**config.mk**
```make
export PLATFORM = asap7
export DESIGN_NAME = miniscope_seq_flat
export DESIGN_NICKNAME = d
export VERILOG_FILES = /design/src/rtl/miniscope_seq_if.sv /design/src/rtl/miniscope_seq.sv /design/src/flat_wrapper.sv
export SDC_FILE = /design/constraint.sdc
export NUM_CORES = 1
export LEC_CHECK = 0
export BUFFER_PORTS_ARGS = -buffer_cell BUFx2_ASAP7_75t_R
export CAP_MARGIN = 20
export CORE_ASPECT_RATIO = 0.75
export CORE_MARGIN = 2
export CORE_UTILIZATION = 30
export CORNER = TC
export CTS_BUF_LIST = BUFx4_ASAP7_75t_R BUFx8_ASAP7_75t_R BUFx16f_ASAP7_75t_R
export DETAILED_ROUTE_END_ITERATION = 7
export MAX_ROUTING_LAYER = M5
export PLACE_DENSITY = 0.55
export SYNTH_ARGS = -nofsm -noshare
export SYNTH_HDL_FRONTEND = slang
export SYNTH_SLANG_ARGS = --single-unit
```
**constraint.sdc**
```tcl
# times in ps, capacitances in fF
create_clock -name clock -period 390 [get_ports clock]
set_input_delay 78 -clock clock [delete_from_list [all_inputs] [get_ports clock]]
set_output_delay 78 -clock clock [all_outputs]
set_load 1 [all_outputs]
```
**src/rtl/miniscope_seq_if.sv**
```systemverilog
// Bus bundle between the trigger/readout controller, the miniscope RAM and miniscope_seq.
// master = controller/RAM side, slave = the sequencer.
interface miniscope_seq_if #(
  parameter int RAM_ADRB = 11,
  parameter int MXTBIN   = 5
);
  logic                mini_en;
  logic [MXTBIN-1:0]   mini_tbins_pre;
  logic [MXTBIN-1:0]   mini_tbins;
  logic                mini_trig;
  logic                mini_rd_start;
  logic [1:0]          parity_err_mini;
  logic                fifo_wen;
  logic [RAM_ADRB-1:0] fifo_wadr_mini;
  logic [RAM_ADRB-1:0] fifo_radr_mini;
  logic                mini_rd_busy;
  logic                mini_rd_valid;
  logic                mini_rd_done;
  logic                mini_q_empty;
  logic                mini_q_full;
  logic                mini_q_ovf;
  logic                mini_perr;
  logic [7:0]          mini_perr_cnt;

  modport master (
    output mini_en, mini_tbins_pre, mini_tbins, mini_trig, mini_rd_start, parity_err_mini,
    input  fifo_wen, fifo_wadr_mini, fifo_radr_mini, mini_rd_busy, mini_rd_valid,
           mini_rd_done, mini_q_empty, mini_q_full, mini_q_ovf, mini_perr, mini_perr_cnt
  );

  modport slave (
    input  mini_en, mini_tbins_pre, mini_tbins, mini_trig, mini_rd_start, parity_err_mini,
    output fifo_wen, fifo_wadr_mini, fifo_radr_mini, mini_rd_busy, mini_rd_valid,
           mini_rd_done, mini_q_empty, mini_q_full, mini_q_ovf, mini_perr, mini_perr_cnt
  );
endinterface

```
**src/rtl/miniscope_seq.sv**
```systemverilog
// Miniscope RAM sequencer: circular write address, trigger look-back queue, fixed-length replay.
// Optional parity error accounting is enabled by defining MINISCOPE_PARITY_CHECK_EN.
//
// state   | meaning
// S_IDLE  | waiting for mini_rd_start
// S_READ  | issuing one read address per cycle
// S_DRAIN | last RAM word in flight
// S_DONE  | one-cycle mini_rd_done pulse
module miniscope_seq #(
  parameter int RAM_ADRB = 11,
  parameter int MXTBIN   = 5,
  parameter int QDEPTH   = 4
) (
  input  logic           clock,
  input  logic           global_reset,
  miniscope_seq_if.slave bus
);

  localparam int QAW = $clog2(QDEPTH);

  localparam logic [RAM_ADRB-1:0] ADR_ONE   = RAM_ADRB'(1);
  localparam logic [MXTBIN-1:0]   TBIN_ONE  = MXTBIN'(1);
  localparam logic [QAW-1:0]      QPTR_ONE  = QAW'(1);
  localparam logic [QAW:0]        QCNT_ONE  = (QAW+1)'(1);
  localparam logic [QAW:0]        QCNT_FULL = (QAW+1)'(QDEPTH);

  typedef enum logic [1:0] {S_IDLE, S_READ, S_DRAIN, S_DONE} state_e;

  state_e              state_q, state_d;
  logic                wen_q;
  logic [RAM_ADRB-1:0] wadr_q, wadr_d;
  logic [RAM_ADRB-1:0] radr_q, radr_d;
  logic [MXTBIN-1:0]   tcnt_q, tcnt_d;
  logic                valid_q;
  logic                ovf_q, ovf_d;
  logic [RAM_ADRB-1:0] q_mem_q [QDEPTH];
  logic [QAW-1:0]      wr_ptr_q, wr_ptr_d;
  logic [QAW-1:0]      rd_ptr_q, rd_ptr_d;
  logic [QAW:0]        qcnt_q, qcnt_d;

  logic                q_empty, q_full, q_pop, push_ok;
  logic [RAM_ADRB-1:0] push_adr;

  assign q_empty  = (qcnt_q == '0);
  assign q_full   = (qcnt_q == QCNT_FULL);
  // A full queue still takes a push when the same cycle pops the head.
  assign push_ok  = bus.mini_trig && (!q_full || q_pop);
  assign push_adr = wadr_q - {{(RAM_ADRB-MXTBIN){1'b0}}, bus.mini_tbins_pre};
  assign wadr_d   = wen_q ? (wadr_q + ADR_ONE) : wadr_q;

  always_comb begin
    wr_ptr_d = wr_ptr_q;
    rd_ptr_d = rd_ptr_q;
    qcnt_d   = qcnt_q;
    ovf_d    = ovf_q;
    if (push_ok) wr_ptr_d = wr_ptr_q + QPTR_ONE;
    if (q_pop)   rd_ptr_d = rd_ptr_q + QPTR_ONE;
    if (push_ok && !q_pop)      qcnt_d = qcnt_q + QCNT_ONE;
    else if (!push_ok && q_pop) qcnt_d = qcnt_q - QCNT_ONE;
    if (bus.mini_trig && !push_ok) ovf_d = 1'b1;
  end

  always_comb begin
    state_d = state_q;
    radr_d  = radr_q;
    tcnt_d  = tcnt_q;
    q_pop   = 1'b0;
    unique case (state_q)
      S_IDLE: begin
        if (bus.mini_rd_start) begin
          state_d = S_DONE;
          if (!q_empty) begin
            q_pop = 1'b1;
            if (bus.mini_tbins != '0) begin
              radr_d  = q_mem_q[rd_ptr_q];
              tcnt_d  = bus.mini_tbins;
              state_d = S_READ;
            end
          end
        end
      end
      S_READ: begin
        radr_d = radr_q + ADR_ONE;
        tcnt_d = tcnt_q - TBIN_ONE;
        if (tcnt_q == TBIN_ONE) state_d = S_DRAIN;
      end
      S_DRAIN: state_d = S_DONE;
      S_DONE:  state_d = S_IDLE;
      default: state_d = S_IDLE;
    endcase
  end

  always_ff @(posedge clock) begin
    if (global_reset) begin
      state_q  <= S_IDLE;
      wen_q    <= 1'b0;
      wadr_q   <= '0;
      radr_q   <= '0;
      tcnt_q   <= '0;
      valid_q  <= 1'b0;
      ovf_q    <= 1'b0;
      wr_ptr_q <= '0;
      rd_ptr_q <= '0;
      qcnt_q   <= '0;
    end else begin
      state_q  <= state_d;
      wen_q    <= bus.mini_en;
      wadr_q   <= wadr_d;
      radr_q   <= radr_d;
      tcnt_q   <= tcnt_d;
      valid_q  <= (state_q == S_READ);
      ovf_q    <= ovf_d;
      wr_ptr_q <= wr_ptr_d;
      rd_ptr_q <= rd_ptr_d;
      qcnt_q   <= qcnt_d;
    end
  end

  // Entries are only meaningful between the pointers, so storage needs no reset.
  always_ff @(posedge clock) begin
    if (push_ok) q_mem_q[wr_ptr_q] <= push_adr;
  end

  assign bus.fifo_wen       = wen_q;
  assign bus.fifo_wadr_mini = wadr_q;
  assign bus.fifo_radr_mini = radr_q;
  assign bus.mini_rd_busy   = (state_q == S_READ) || (state_q == S_DRAIN);
  assign bus.mini_rd_valid  = valid_q;
  assign bus.mini_rd_done   = (state_q == S_DONE);
  assign bus.mini_q_empty   = q_empty;
  assign bus.mini_q_full    = q_full;
  assign bus.mini_q_ovf     = ovf_q;

`ifdef MINISCOPE_PARITY_CHECK_EN
  logic       perr_q;
  logic [7:0] perr_cnt_q;

  always_ff @(posedge clock) begin
    if (global_reset) begin
      perr_q     <= 1'b0;
      perr_cnt_q <= '0;
    end else if (valid_q && (|bus.parity_err_mini)) begin
      perr_q <= 1'b1;
      if (perr_cnt_q != 8'hff) perr_cnt_q <= perr_cnt_q + 8'd1;
    end
  end

  assign bus.mini_perr     = perr_q;
  assign bus.mini_perr_cnt = perr_cnt_q;
`else
  logic unused_parity;
  assign unused_parity     = ^bus.parity_err_mini;
  assign bus.mini_perr     = 1'b0;
  assign bus.mini_perr_cnt = 8'd0;
`endif

endmodule

```
**src/flat_wrapper.sv**
```systemverilog
// flat-port wrapper written by rule: the top's interface ports become plain ports
module miniscope_seq_flat 
#(
  parameter int RAM_ADRB = 11,
  parameter int MXTBIN   = 5,
  parameter int QDEPTH   = 4
)
  (clock, global_reset, bus_mini_en, bus_mini_tbins_pre, bus_mini_tbins, bus_mini_trig, bus_mini_rd_start, bus_parity_err_mini, bus_fifo_wen, bus_fifo_wadr_mini, bus_fifo_radr_mini, bus_mini_rd_busy, bus_mini_rd_valid, bus_mini_rd_done, bus_mini_q_empty, bus_mini_q_full, bus_mini_q_ovf, bus_mini_perr, bus_mini_perr_cnt);
  miniscope_seq_if #(.RAM_ADRB(RAM_ADRB), .MXTBIN(MXTBIN)) bus_i ();
  input  logic clock;
  input  logic global_reset;
  input wire logic [$bits(bus_i.mini_en)-1:0] bus_mini_en;
  input wire logic [$bits(bus_i.mini_tbins_pre)-1:0] bus_mini_tbins_pre;
  input wire logic [$bits(bus_i.mini_tbins)-1:0] bus_mini_tbins;
  input wire logic [$bits(bus_i.mini_trig)-1:0] bus_mini_trig;
  input wire logic [$bits(bus_i.mini_rd_start)-1:0] bus_mini_rd_start;
  input wire logic [$bits(bus_i.parity_err_mini)-1:0] bus_parity_err_mini;
  output wire logic [$bits(bus_i.fifo_wen)-1:0] bus_fifo_wen;
  output wire logic [$bits(bus_i.fifo_wadr_mini)-1:0] bus_fifo_wadr_mini;
  output wire logic [$bits(bus_i.fifo_radr_mini)-1:0] bus_fifo_radr_mini;
  output wire logic [$bits(bus_i.mini_rd_busy)-1:0] bus_mini_rd_busy;
  output wire logic [$bits(bus_i.mini_rd_valid)-1:0] bus_mini_rd_valid;
  output wire logic [$bits(bus_i.mini_rd_done)-1:0] bus_mini_rd_done;
  output wire logic [$bits(bus_i.mini_q_empty)-1:0] bus_mini_q_empty;
  output wire logic [$bits(bus_i.mini_q_full)-1:0] bus_mini_q_full;
  output wire logic [$bits(bus_i.mini_q_ovf)-1:0] bus_mini_q_ovf;
  output wire logic [$bits(bus_i.mini_perr)-1:0] bus_mini_perr;
  output wire logic [$bits(bus_i.mini_perr_cnt)-1:0] bus_mini_perr_cnt;
  assign bus_i.mini_en = bus_mini_en;
  assign bus_i.mini_tbins_pre = bus_mini_tbins_pre;
  assign bus_i.mini_tbins = bus_mini_tbins;
  assign bus_i.mini_trig = bus_mini_trig;
  assign bus_i.mini_rd_start = bus_mini_rd_start;
  assign bus_i.parity_err_mini = bus_parity_err_mini;
  assign bus_fifo_wen = bus_i.fifo_wen;
  assign bus_fifo_wadr_mini = bus_i.fifo_wadr_mini;
  assign bus_fifo_radr_mini = bus_i.fifo_radr_mini;
  assign bus_mini_rd_busy = bus_i.mini_rd_busy;
  assign bus_mini_rd_valid = bus_i.mini_rd_valid;
  assign bus_mini_rd_done = bus_i.mini_rd_done;
  assign bus_mini_q_empty = bus_i.mini_q_empty;
  assign bus_mini_q_full = bus_i.mini_q_full;
  assign bus_mini_q_ovf = bus_i.mini_q_ovf;
  assign bus_mini_perr = bus_i.mini_perr;
  assign bus_mini_perr_cnt = bus_i.mini_perr_cnt;
  miniscope_seq #(.RAM_ADRB(RAM_ADRB), .MXTBIN(MXTBIN), .QDEPTH(QDEPTH)) u_core (.clock(clock), .global_reset(global_reset), .bus(bus_i));
endmodule
```
==> summary.md, run 1 <==
| Metric | Value |
|---|---|
| Post-DP HPWL | `1.13 mm` |
| Final Hold Vio Count | `0` |
| Detailed Route WL | `1.51 mm` |
| Fill cells | `1071` |
| Fraction of layout cells with a size suffix above 1 | `0.305` |
| Post-Syn Area | `69.1 um^2` |
| Cell Int Power | `0.000538 W` |
| Row count | `48` |
| Final Max Slew Viols | `0` |
| Lkg Pwr | `66.1 nW` |
| Total power | `0.000771 W` |
| Skew-Pair Late Insertion Delay | `65 ps` |
| Status | `finished, final reports clean` |
| Vias in the first global route | `4709` |
| Ys flop type | `DFFHQNx1` |
| Post-Syn Area per Cell | `0.120 um^2` |
| Drt wl/cell | `2.15 um` |
| Maximum vdd drop | `2.24 mV` |
| Worst r2r path cells | `6` |
| Clk_skew | `4.15 ps` |
| Initial Util | `0.306` |
| Fin nets | `622` |
| Clock-pin slew on the worst setup and hold paths | `24 ps` |
| Rel. slew slack | `0.527` |
| Cell Area, Placed | `73.1 um^2` |
| Hold Path Sink | `u_core.bus.fifo_wen` |
| Setup CP Type | `flip-flop to flip-flop` |
| Die W | `21.5 um` |
| Number of synthesized register bits | `85` |
| Synth area leaders | `DFFHQNx1 (36%), NAND2x1 (9.1%), AO21x1 (6.7%), OA211x2 (5.9%), INVx1 (4.0%)` |
| Worst hold-check path type | `input pin to flip-flop` |
| Die area | `369 um^2` |
| Post-route clock period utilization | `0.822` |
| WHS | `29.7 ps` |
| Clock sink count | `85` |
| IO buf count | `43` |
| Clock power frac | `0.202` |
| Synth unique cells | `33` |
| WP data required | `443 ps` |
| Final Instance Count excl. Fillers | `702` |
| # setup viols final | `0` |
| Clock Path Buffers | `2` |
| Critical R2R Capture | `u_core.q_mem_q[2][1]` |
| CTS tree | `done` |
| Post-CTS Setup Inserts | `0` |
| Remaining DRCs | `0` |
| Post-synth top area share | `0.359` |
| Crit start category | `flip-flop` |
| Hold path cells | `2` |
| Worst-path fanout max | `12` |
| WL M3 | `708 um` |
| Largest net degree at the start of global routing | `28` |
| Core area | `226 um^2` |
| CTS Buf Count | `9` |
| Design area | `74.7 um^2` |
| Drt pass-1 iters | `4` |
| RSZ-0062 raised after global routing | `no` |
| GRT Util Overall | `0.0649` |
| Crit path DAT | `373 ps` |
| Asr flop ratio synth | `0` |
| Via-to-Cell Ratio | `7.09` |
| Seq pwr share | `0.492` |
| Placer Congestion | `0.599` |
| Post-Synthesis Cells | `574` |
| Routed wl M4 | `111 um` |
| Total vias in the final route | `4980` |
| Remaining Overflow, GRT | `0` |
| Synth top cells by count | `DFFHQNx1 (85), NAND2x1 (72), INVx1 (63)` |
| TNS Setup | `0 ps` |
| Gate power share | `0.306` |
| CP Capture Type | `flip-flop` |
| Tightest Pin Transition | `151 ps` |
| R2r startpoint | `u_core.qcnt_q[0]` |
| Yosys warns | `1` |
| IO Count | `55` |
| Cts hold-fix bufs | `0` |
| Number of diodes | `0` |
| Die Ht | `17.1 um` |
| Max_cap viols | `0` |
| Htree depth | `3` |
| Global-route wire length before repair | `2.39 mm` |
| DP Cell Count | `688` |
| Root Buffer | `BUFx4` |
| M2 Wirelength | `648 um` |
| Max Clk Rate | `3120 MHz` |
| Final min period | `321 ps` |
| Area Growth Syn to Fin | `8.17%` |
| Seq/Total Area, Yosys | `0.359` |
| Initial detailed-routing violation count | `59` |
| Multi-input gate area | `38.0 um^2` |
| Switching part of the total | `0.303` |
| Top-count cell post-synth | `DFFHQNx1` |
| Sequential Area | `24.8 um^2` |
| Flop2flop setup slack | `69 ps` |
| Pwr/cell area | `10300 nW/um^2` |
| Routed Antenna Nets | `0` |
| Area leader, netlist | `DFFHQNx1` |
| Post-CTS Resized | `0` |
| Min-delay src | `bus_mini_en` |
| Switch Pwr | `0.000233 W` |
## how the worst max path moves through the flow
stage                     cells after the start  slack, ps                            to                         start
after floorplan                               9         72          u_core.q_mem_q[1][5]  u_core.bus.fifo_wadr_mini[0]
after global placement                       10         37          u_core.q_mem_q[3][5]         bus_mini_tbins_pre[0]
after detailed placement                     10         37          u_core.q_mem_q[1][5]         bus_mini_tbins_pre[0]
after CTS                                     3         67              bus_mini_q_empty              u_core.qcnt_q[0]
after global routing                          6         56  u_core.bus.fifo_radr_mini[2]             u_core.state_q[0]
final                                         6         69          u_core.q_mem_q[2][1]              u_core.qcnt_q[0]
## cells in the final DEF, fill, tap and decap left out
cell	instances
INVx3	1
NAND3x1	3
NOR2x1	28
OR2x2	9
AND3x2	1
XOR2x2	4
AO32x1	11
OR5x1	5
NAND2x1	72
XNOR2x2	10
AOI221x1	2
TIELOx1	9
FAx1	2
BUFx2	43
OR3x1	17
AND2x4	1
OA211x2	35
AOI21x1	5
OR3x2	1
BUFx3	11
AND3x1	29
AND4x1	5
OAI21x1	6
AND2x2	23
BUFx8	3
AO22x1	1
AO31x2	1
DFFHQNx1	85
OA21x2	27
AO21x1	53
MAJx2	3
INVx1	63
OR4x1	24
XNOR2x1	1
BUFx6f	2
BUFx4	10
## cells by family after synthesis
kind of cell | share of synthesized area
flops | 0.359
simple gates | 0.289
fa+ha+maj | 0.0116
buf+inv | 0.0908
other cells | 0.000633
compound gates | 0.214
xor+xnor | 0.0350
## layer usage
metal	track usage	vias up	share of wire
M7	-	-	0
M6	-	0	0
M5	0.0111	0	0.027
M4	0.0207	52	0.074
M3	0.0959	224	0.47
M2	0.115	2717	0.43
M1	-	1987	-
## worst max-delay path, cell delays in order, from the launching register on
cell	delay [ps]
DFFHQNx1	80
AND2x2	38
AO31x2	27
OR3x1	72
BUFx3	48
NAND2x1	15
OA21x2	23
## power groups by stage
stage / Combinational (W) / Sequential (W) / Clock [W]
after global placement: 0.000234 / 0.000390 / 0
final: 0.000236 / 0.000379 / 0.000156
after detailed placement: 0.000236 / 0.000390 / 0
after floorplan: 0.000206 / 0.000383 / 0
after CTS: 0.000237 / 0.000379 / 0.000160
after global routing: 0.000250 / 0.000383 / 0.000167
## flip-flops by register name, summed over array words and instances, names as in the netlist, named ones only
| name | count |
|---|---|
| u_core.q_mem_q | 44 |
| u_core.bus.fifo_radr_mini | 11 |
| u_core.bus.fifo_wadr_mini | 11 |
| u_core.tcnt_q | 5 |
| u_core.qcnt_q | 3 |
| u_core.rd_ptr_q | 2 |
| u_core.state_q | 2 |
| u_core.wr_ptr_q | 2 |
| u_core.bus.fifo_wen | 1 |
| u_core.bus.mini_q_ovf | 1 |
| u_core.bus.mini_rd_valid | 1 |
## final cells by class
| cell class | instances | share of cell area |
|---|---|---|
| Multi-Input combinational cell | 379 | 0.508 |
| Sequential cell | 85 | 0.332 |
| Timing Repair Buffer | 56 | 0.0587 |
| Tap cell | 96 | 0.0375 |
| Inverter | 63 | 0.0369 |
| Clock buffer | 13 | 0.0207 |
| Tie cell | 9 | 0.00527 |
| Clock inverter | 1 | 0.000976 |
## metrics by stage
step	setup slack (ps)	utilization
3_5_place_dp	37.4	0.323
4_1_cts	66.5	0.331
6_report	69.4	0.331
5_1_grt	55.8	0.331
2_1_floorplan	71.7	-
3_3_place_gp	36.8	0.323
Note: power is estimated with default switching activity, not from simulation.
==> run 2, diff against run 1 <==
Settings changed: PLACE_DENSITY 0.55 to 0.57.
Clock period 390 ps to 290 ps, I/O delays scaled along.
==> run 2 against run 1 <==
Against the previous run:
- total power grew 45%
- the flow now finishes with violations (negative setup slack)
- cell area grew 7.7%
- combinational power grew 50%
- sequential share of layout area is 2.4 points lower
- routed wire length is 7.2% higher
==> summary.md, run 2 (synthesis results as in run 1) <==
| Metric | Value |
|---|---|
| Final Hold Vio Count | `0 (unchanged)` |
| Pwr/cell area | `13900 nW/um^2 (+34%)` |
| Root Buffer | `BUFx4` |
| Initial Util | `0.306 (unchanged)` |
| Final min period | `300 ps (-20.8 ps)` |
| RSZ-0062 raised after global routing | `yes` |
| CP Capture Type | `flip-flop` |
| Total vias in the final route | `5279 (+6.0%)` |
| Status | `finished with violations` |
| Clock-pin slew on the worst setup and hold paths | `29 ps (+5 ps)` |
| Routed Antenna Nets | `0 (unchanged)` |
| Min-delay src | `bus_mini_en` |
| Number of diodes | `0 (unchanged)` |
| M2 Wirelength | `705 um (+8.8%)` |
| Clk_skew | `4.47 ps (+0.325 ps)` |
| Largest net degree at the start of global routing | `28 (unchanged)` |
| Routed wl M4 | `110 um (-0.90%)` |
| Die area | `369 um^2 (unchanged)` |
| Max Clk Rate | `3340 MHz (+6.9%)` |
| Initial detailed-routing violation count | `119 (+100%)` |
| Global-route wire length before repair | `2.50 mm (+4.3%)` |
| Switch Pwr | `0.000343 W (+47%)` |
| Crit start category | `flip-flop` |
| Violated checks | `negative setup slack` |
| Design area | `80.5 um^2 (+7.7%)` |
| Remaining DRCs | `0 (unchanged)` |
| Crit path DAT | `356 ps (-17 ps)` |
| Fraction of layout cells with a size suffix above 1 | `0.368 (+0.0623)` |
| Gate power share | `0.318 (+0.012)` |
| Worst hold-check path type | `input pin to flip-flop` |
| Lkg Pwr | `76.8 nW (+16%)` |
| Skew-Pair Late Insertion Delay | `67 ps (+2 ps)` |
| Final Instance Count excl. Fillers | `757 (+7.8%)` |
| Flop2flop setup slack | `-10 ps (-79 ps)` |
| Final Util | `0.356 (+0.0255)` |
| Vias in the first global route | `4854 (+3.1%)` |
| Remaining Overflow, GRT | `0 (unchanged)` |
| DP Cell Count | `732 (+6.4%)` |
| Drt wl/cell | `2.14 um (-0.63%)` |
| Cell Int Power | `0.000773 W (+44%)` |
| Via-to-Cell Ratio | `6.97 (-1.7%)` |
| Critical R2R Capture | `u_core.q_mem_q[3][5]` |
| Die W | `21.5 um (unchanged)` |
| WP data required | `346 ps (-97 ps)` |
| Die Ht | `17.1 um (unchanged)` |
| Most frequent cells in the layout | `DFFHQNx1 (84), NAND2x1 (72), INVx1 (62)` |
| Biggest register | `u_core.q_mem_q` |
| Post-route clock period utilization | `1.03 (+0.212)` |
| CTS tree | `done` |
| Row count | `48 (unchanged)` |
| Cell Area, Placed | `77.3 um^2 (+5.7%)` |
| Post-DP HPWL | `1.20 mm (+6.1%)` |
| Setup WS post-layout | `-9.81 ps (-79.2 ps)` |
| Setup CP Type | `flip-flop to flip-flop` |
| Detailed Route WL | `1.62 mm (+7.2%)` |
| Placer Congestion | `0.604 (+0.77%)` |
| Hold Path Sink | `u_core.bus.fifo_wen` |
| Core area | `226 um^2 (unchanged)` |
| Sequential Area | `24.8 um^2 (about the same)` |
| Switching part of the total | `0.308 (+0.00509)` |
| Area Growth Syn to Fin | `16.5%` |
| IO buf count | `43 (unchanged)` |
| Largest register FFs | `44 (unchanged)` |
| Clock Path Buffers | `2 (unchanged)` |
| Worst slack, placed | `-35.5 ps (-72.9 ps)` |
| Final Max Slew Viols | `0 (unchanged)` |
| Clock power frac | `0.230 (+0.028)` |
| Hold path cells | `3 (+1)` |
| Max_cap viols | `0 (unchanged)` |
| Total power | `0.00112 W (+45%)` |
| Seq pwr share | `0.452 (-0.040)` |
| Most common cell after layout, fill and taps aside | `DFFHQNx1` |
| IO Count | `55 (unchanged)` |
| Tightest Pin Transition | `129 ps (-22.6 ps)` |
| Worst r2r path cells | `9 (+3)` |
| CTS Buf Count | `9 (unchanged)` |
| Worst-path fanout max | `4 (-8)` |
| Maximum vdd drop | `2.95 mV (+32%)` |
| R2r startpoint | `u_core.bus.fifo_wadr_mini[0]` |
| Clock sink count | `85 (unchanged)` |
| # setup viols final | `18 (+18)` |
| Fin nets | `675 (+8.5%)` |
| Htree depth | `3 (unchanged)` |
| Drt pass-1 iters | `4 (unchanged)` |
| GRT Util Overall | `0.0682 (+0.00324)` |
| Rel. slew slack | `0.597 (+0.0706)` |
| Fill cells | `1073 (+0.19%)` |
| Multi-input gate area | `38.3 um^2 (+0.96%)` |
| WL M3 | `742 um (+4.8%)` |
run 2: critical path: stages, from the launching register on:
cell      delay [ps]
DFFHQNx1          57
AND2x2            27
FAx1              27
INVx1             20
FAx1              29
INVx1             16
MAJx2             30
MAJx2             28
XNOR2x2           32
OA21x2            23
run 2: metrics by stage:
stage	TNS (ps)	hold WS [ps]
final	-56.5	22.1
after CTS	-95.5	1.78
after global placement	-766	65.3
after global routing	-326	16.8
after floorplan	-143	59.3
after detailed placement	-806	65.2
run 2: area by class of cell:
type                       instances  share of cell area
multi-input combinational        382               0.476
clock buffer                      12              0.0216
tap                               96              0.0348
timing repair buffer             106               0.115
inverter                          63              0.0344
sequential                        85               0.308
clock inverter                     4             0.00489
tie                                9             0.00489
run 2: how the worst max path moves through the flow:
| stage | start | endpoint | slack [ps] |
|---|---|---|---|
| after global placement | bus_mini_tbins_pre[0] | u_core.q_mem_q[2][10] | -33 |
| after CTS | u_core.bus.fifo_wadr_mini[0] | u_core.q_mem_q[1][5] | -15 |
| after global routing | u_core.bus.fifo_wadr_mini[0] | u_core.q_mem_q[1][5] | -25 |
| after detailed placement | bus_mini_tbins_pre[0] | u_core.q_mem_q[2][10] | -35 |
| final | u_core.bus.fifo_wadr_mini[0] | u_core.q_mem_q[3][5] | -10 |
| after floorplan | u_core.bus.fifo_wadr_mini[0] | u_core.q_mem_q[1][5] | -28 |
run 2: routing by layer:
layer | track usage | vias up | part of all wire
M5 | 0.0153 | 0 | 0.036
M2 | 0.124 | 2842 | 0.44
M3 | 0.0979 | 265 | 0.46
M1 | - | 2106 | -
M4 | 0.0186 | 66 | 0.068
M7 | - | - | 0
M6 | - | 0 | 0
run 2: power by group through the flow:
stage / Combinational (W) / Sequential [W] / Clock [W]
after floorplan: 0.000277 / 0.000515 / 0
after global placement: 0.000343 / 0.000520 / 0
after detailed placement: 0.000347 / 0.000520 / 0
after CTS: 0.000351 / 0.000504 / 0.000260
after global routing: 0.000372 / 0.000509 / 0.000269
final: 0.000355 / 0.000504 / 0.000257
run 2: what timing repair did:
| action | 4_1_cts | 5_1_grt |
|---|---|---|
| setup buffers | 2 | 3 |
| cloned | 3 | 0 |
| endpoints found under the setup margin | 25 | 35 |
| resized for setup | 2 | 4 |
| endpoints found under the hold margin | 0 | 1 |
| hold buffers | 0 | 1 |
| pin swaps | 9 | 11 |
==> run 3, diff against run 2 <==
Settings changed: SKIP_CTS_REPAIR_TIMING from default to 1.
==> run 3 against run 2 <==
Against the previous run:
- the flow still finishes with violations (negative setup slack)
- highest routed layer unchanged
- routed wire length is essentially flat
- sequential cell count is the same
- cell count grew 0.13%
- clock power is essentially flat
- non-clock buffer count grew 1
- hold slack lost 0.27 ps
- worst setup slack is essentially flat
- register-to-register slack is essentially flat
- die area is the same
- via count grew 0.78%
- total power grew 0.20%
- fmax is essentially flat
==> summary.md, run 3 (synthesis results as in run 1) <==
| Metric | Value |
|---|---|
| Status | `finished with violations` |
| Violated checks | `negative setup slack` |
| IO Count | `55 (unchanged)` |
| Fill cells | `1077 (+0.37%)` |
| Skew-Pair Late Insertion Delay | `68 ps (about the same)` |
| Hold Path Sink | `u_core.bus.fifo_wen` |
| Vias in the first global route | `4754 (-2.1%)` |
| Clk_skew | `5.46 ps (+0.981 ps)` |
| Crit path DAT | `356 ps (about the same)` |
| Flop2flop setup slack | `-10 ps (about the same)` |
| Routed Antenna Nets | `0 (unchanged)` |
| Min-delay src | `bus_mini_en` |
| Initial detailed-routing violation count | `133 (+12%)` |
| Die area | `369 um^2 (unchanged)` |
| R2r startpoint | `u_core.bus.fifo_wadr_mini[0]` |
| Placer Congestion | `0.604 (unchanged)` |
| Total vias in the final route | `5320 (+0.78%)` |
| GRT Util Overall | `0.0663 (-0.00184)` |
| Fraction of layout cells with a size suffix above 1 | `0.370 (+0.00247)` |
| CP Capture Type | `flip-flop` |
| Remaining Overflow, GRT | `0 (unchanged)` |
| Worst r2r path cells | `9 (unchanged)` |
| IO buf count | `43 (unchanged)` |
| Drt wl/cell | `2.13 um (-0.19%)` |
| Number of diodes | `0 (unchanged)` |
| Initial Util | `0.306 (unchanged)` |
| Largest register FFs | `44 (unchanged)` |
| Clock sink count | `85 (unchanged)` |
| Max Clk Rate | `3340 MHz (about the same)` |
| Die W | `21.5 um (unchanged)` |
| Die Ht | `17.1 um (unchanged)` |
| Pwr/cell area | `13900 nW/um^2 (-0.12%)` |
| Final Hold Vio Count | `0 (unchanged)` |
| Maximum vdd drop | `3.13 mV (+6.2%)` |
| Row count | `48 (unchanged)` |
| Design area | `80.7 um^2 (+0.33%)` |
| Most Crowded Layer GR | `M2` |
| Tightest Pin Transition | `129 ps (-0.201 ps)` |
| WP data required | `346 ps (about the same)` |
| GR Util M3 | `0.0950 (-0.00287)` |
| Final min period | `300 ps (-0.0321 ps)` |
| Setup CP Type | `flip-flop to flip-flop` |
| Most common cell after layout, fill and taps aside | `DFFHQNx1` |
| CTS Buf Count | `9 (unchanged)` |
| Worst-path fanout max | `4 (unchanged)` |
| Drt pass-1 iters | `4 (unchanged)` |
| Final Max Slew Viols | `0 (unchanged)` |
| Total power | `0.00112 W (+0.20%)` |
| Global-route wire length before repair | `2.43 mm (-2.5%)` |
| Biggest register | `u_core.q_mem_q` |
| Area Growth Syn to Fin | `16.9%` |
| Fin nets | `676 (+0.15%)` |
| # setup viols final | `15 (-3)` |
| Detailed Route WL | `1.62 mm (about the same)` |
| Rel. slew slack | `0.598 (+0.000629)` |
| Htree depth | `3 (unchanged)` |
| Largest net degree at the start of global routing | `28 (unchanged)` |
| RSZ-0062 raised after global routing | `yes` |
| Root Buffer | `BUFx4` |
| CTS tree | `done` |
| Via-to-Cell Ratio | `7.02 (+0.64%)` |
| Post-route clock period utilization | `1.03 (about the same)` |
| Core area | `226 um^2 (unchanged)` |
| Crit start category | `flip-flop` |
| Clock-pin slew on the worst setup and hold paths | `29 ps (about the same)` |
| Remaining DRCs | `0 (unchanged)` |
| Setup WS post-layout | `-9.77 ps (+0.0321 ps)` |
| Most frequent cells in the layout | `DFFHQNx1 (84), NAND2x1 (72), INVx1 (62)` |
| M2 GRT Util | `0.121 (-0.00274)` |
| GR Util M4 | `0.0177 (-0.000844)` |
| Clock Path Buffers | `2 (unchanged)` |
| Hold path cells | `3 (unchanged)` |
| Max_cap viols | `0 (unchanged)` |
| Critical R2R Capture | `u_core.q_mem_q[1][5]` |
| Post-DP HPWL | `1.20 mm (unchanged)` |
| Cell Area, Placed | `77.3 um^2 (unchanged)` |
| Worst hold-check path type | `input pin to flip-flop` |
| Lkg Pwr | `77.4 nW (+0.88%)` |
-- run 3: cell types whose count changed in the layout (fill, tap and decap cells not counted) --
cell    previous run  this run
AND2x2            23        22
AND2x4             1         2
BUFx2             42        41
BUFx4f             0         1
BUFx6f            10        11
OR3x1             17        16
OR3x2              1         2
-- run 3: where the power goes --
part	switching [W]	internal, W	total [W]
Clock	0.000136	0.000122	0.000258
Combinational	0.000160	0.000196	0.000356
Sequential	0.0000489	0.000456	0.000505
Total	0.000345	0.000774	0.00112
-- run 3: worst max path at each step --
stage                                  from                    end  slack [ps]  cells after the start
2_1_floorplan  u_core.bus.fifo_wadr_mini[0]   u_core.q_mem_q[1][5]         -28                      9
3_3_place_gp          bus_mini_tbins_pre[0]  u_core.q_mem_q[2][10]         -33                      8
3_5_place_dp          bus_mini_tbins_pre[0]  u_core.q_mem_q[2][10]         -35                      8
4_1_cts        u_core.bus.fifo_wadr_mini[0]  u_core.q_mem_q[2][10]         -22                      7
5_1_grt        u_core.bus.fifo_wadr_mini[0]   u_core.q_mem_q[1][5]         -25                      9
6_report       u_core.bus.fifo_wadr_mini[0]   u_core.q_mem_q[1][5]         -10                      9
-- run 3: worst max-delay path, stage by stage, from the launching register on --
cell and delay, ps:
DFFHQNx1 57, AND2x2 27, FAx1 27, INVx1 20, FAx1 29, INVx1 16, MAJx2 30, MAJx2 28
XNOR2x2 32, OA21x2 23
-- run 3: area by class of cell --
cell class,count,area (um^2),area share
Clock buffer,12,1.74,0.0215
Timing Repair Buffer,107,9.43,0.117
Multi-Input combinational cell,382,38.4,0.476
Tie cell,9,0.394,0.00488
Tap cell,96,2.80,0.0347
Inverter,63,2.77,0.0343
Sequential cell,85,24.8,0.307
Clock inverter,4,0.394,0.00488
-- run 3: per-stage QoR --
stage,worst slack (ps),util,hold slack [ps],instances,setup TNS (ps)
5_1_grt,-24.7,0.357,16.8,758,-302
4_1_cts,-22.3,0.351,1.78,748,-418
3_5_place_dp,-35.5,0.342,65.2,732,-806
6_report,-9.77,0.357,21.9,758,-61.8
3_3_place_gp,-33.4,0.342,65.3,732,-766
2_1_floorplan,-28.3,-,59.3,582,-143
-- run 3: layer usage --
metal / wire, um / part of all wire
M7: 0 / 0
M6: 0 / 0
M5: 51 / 0.032
M4: 102 / 0.063
M3: 752 / 0.47
M2: 709 / 0.44
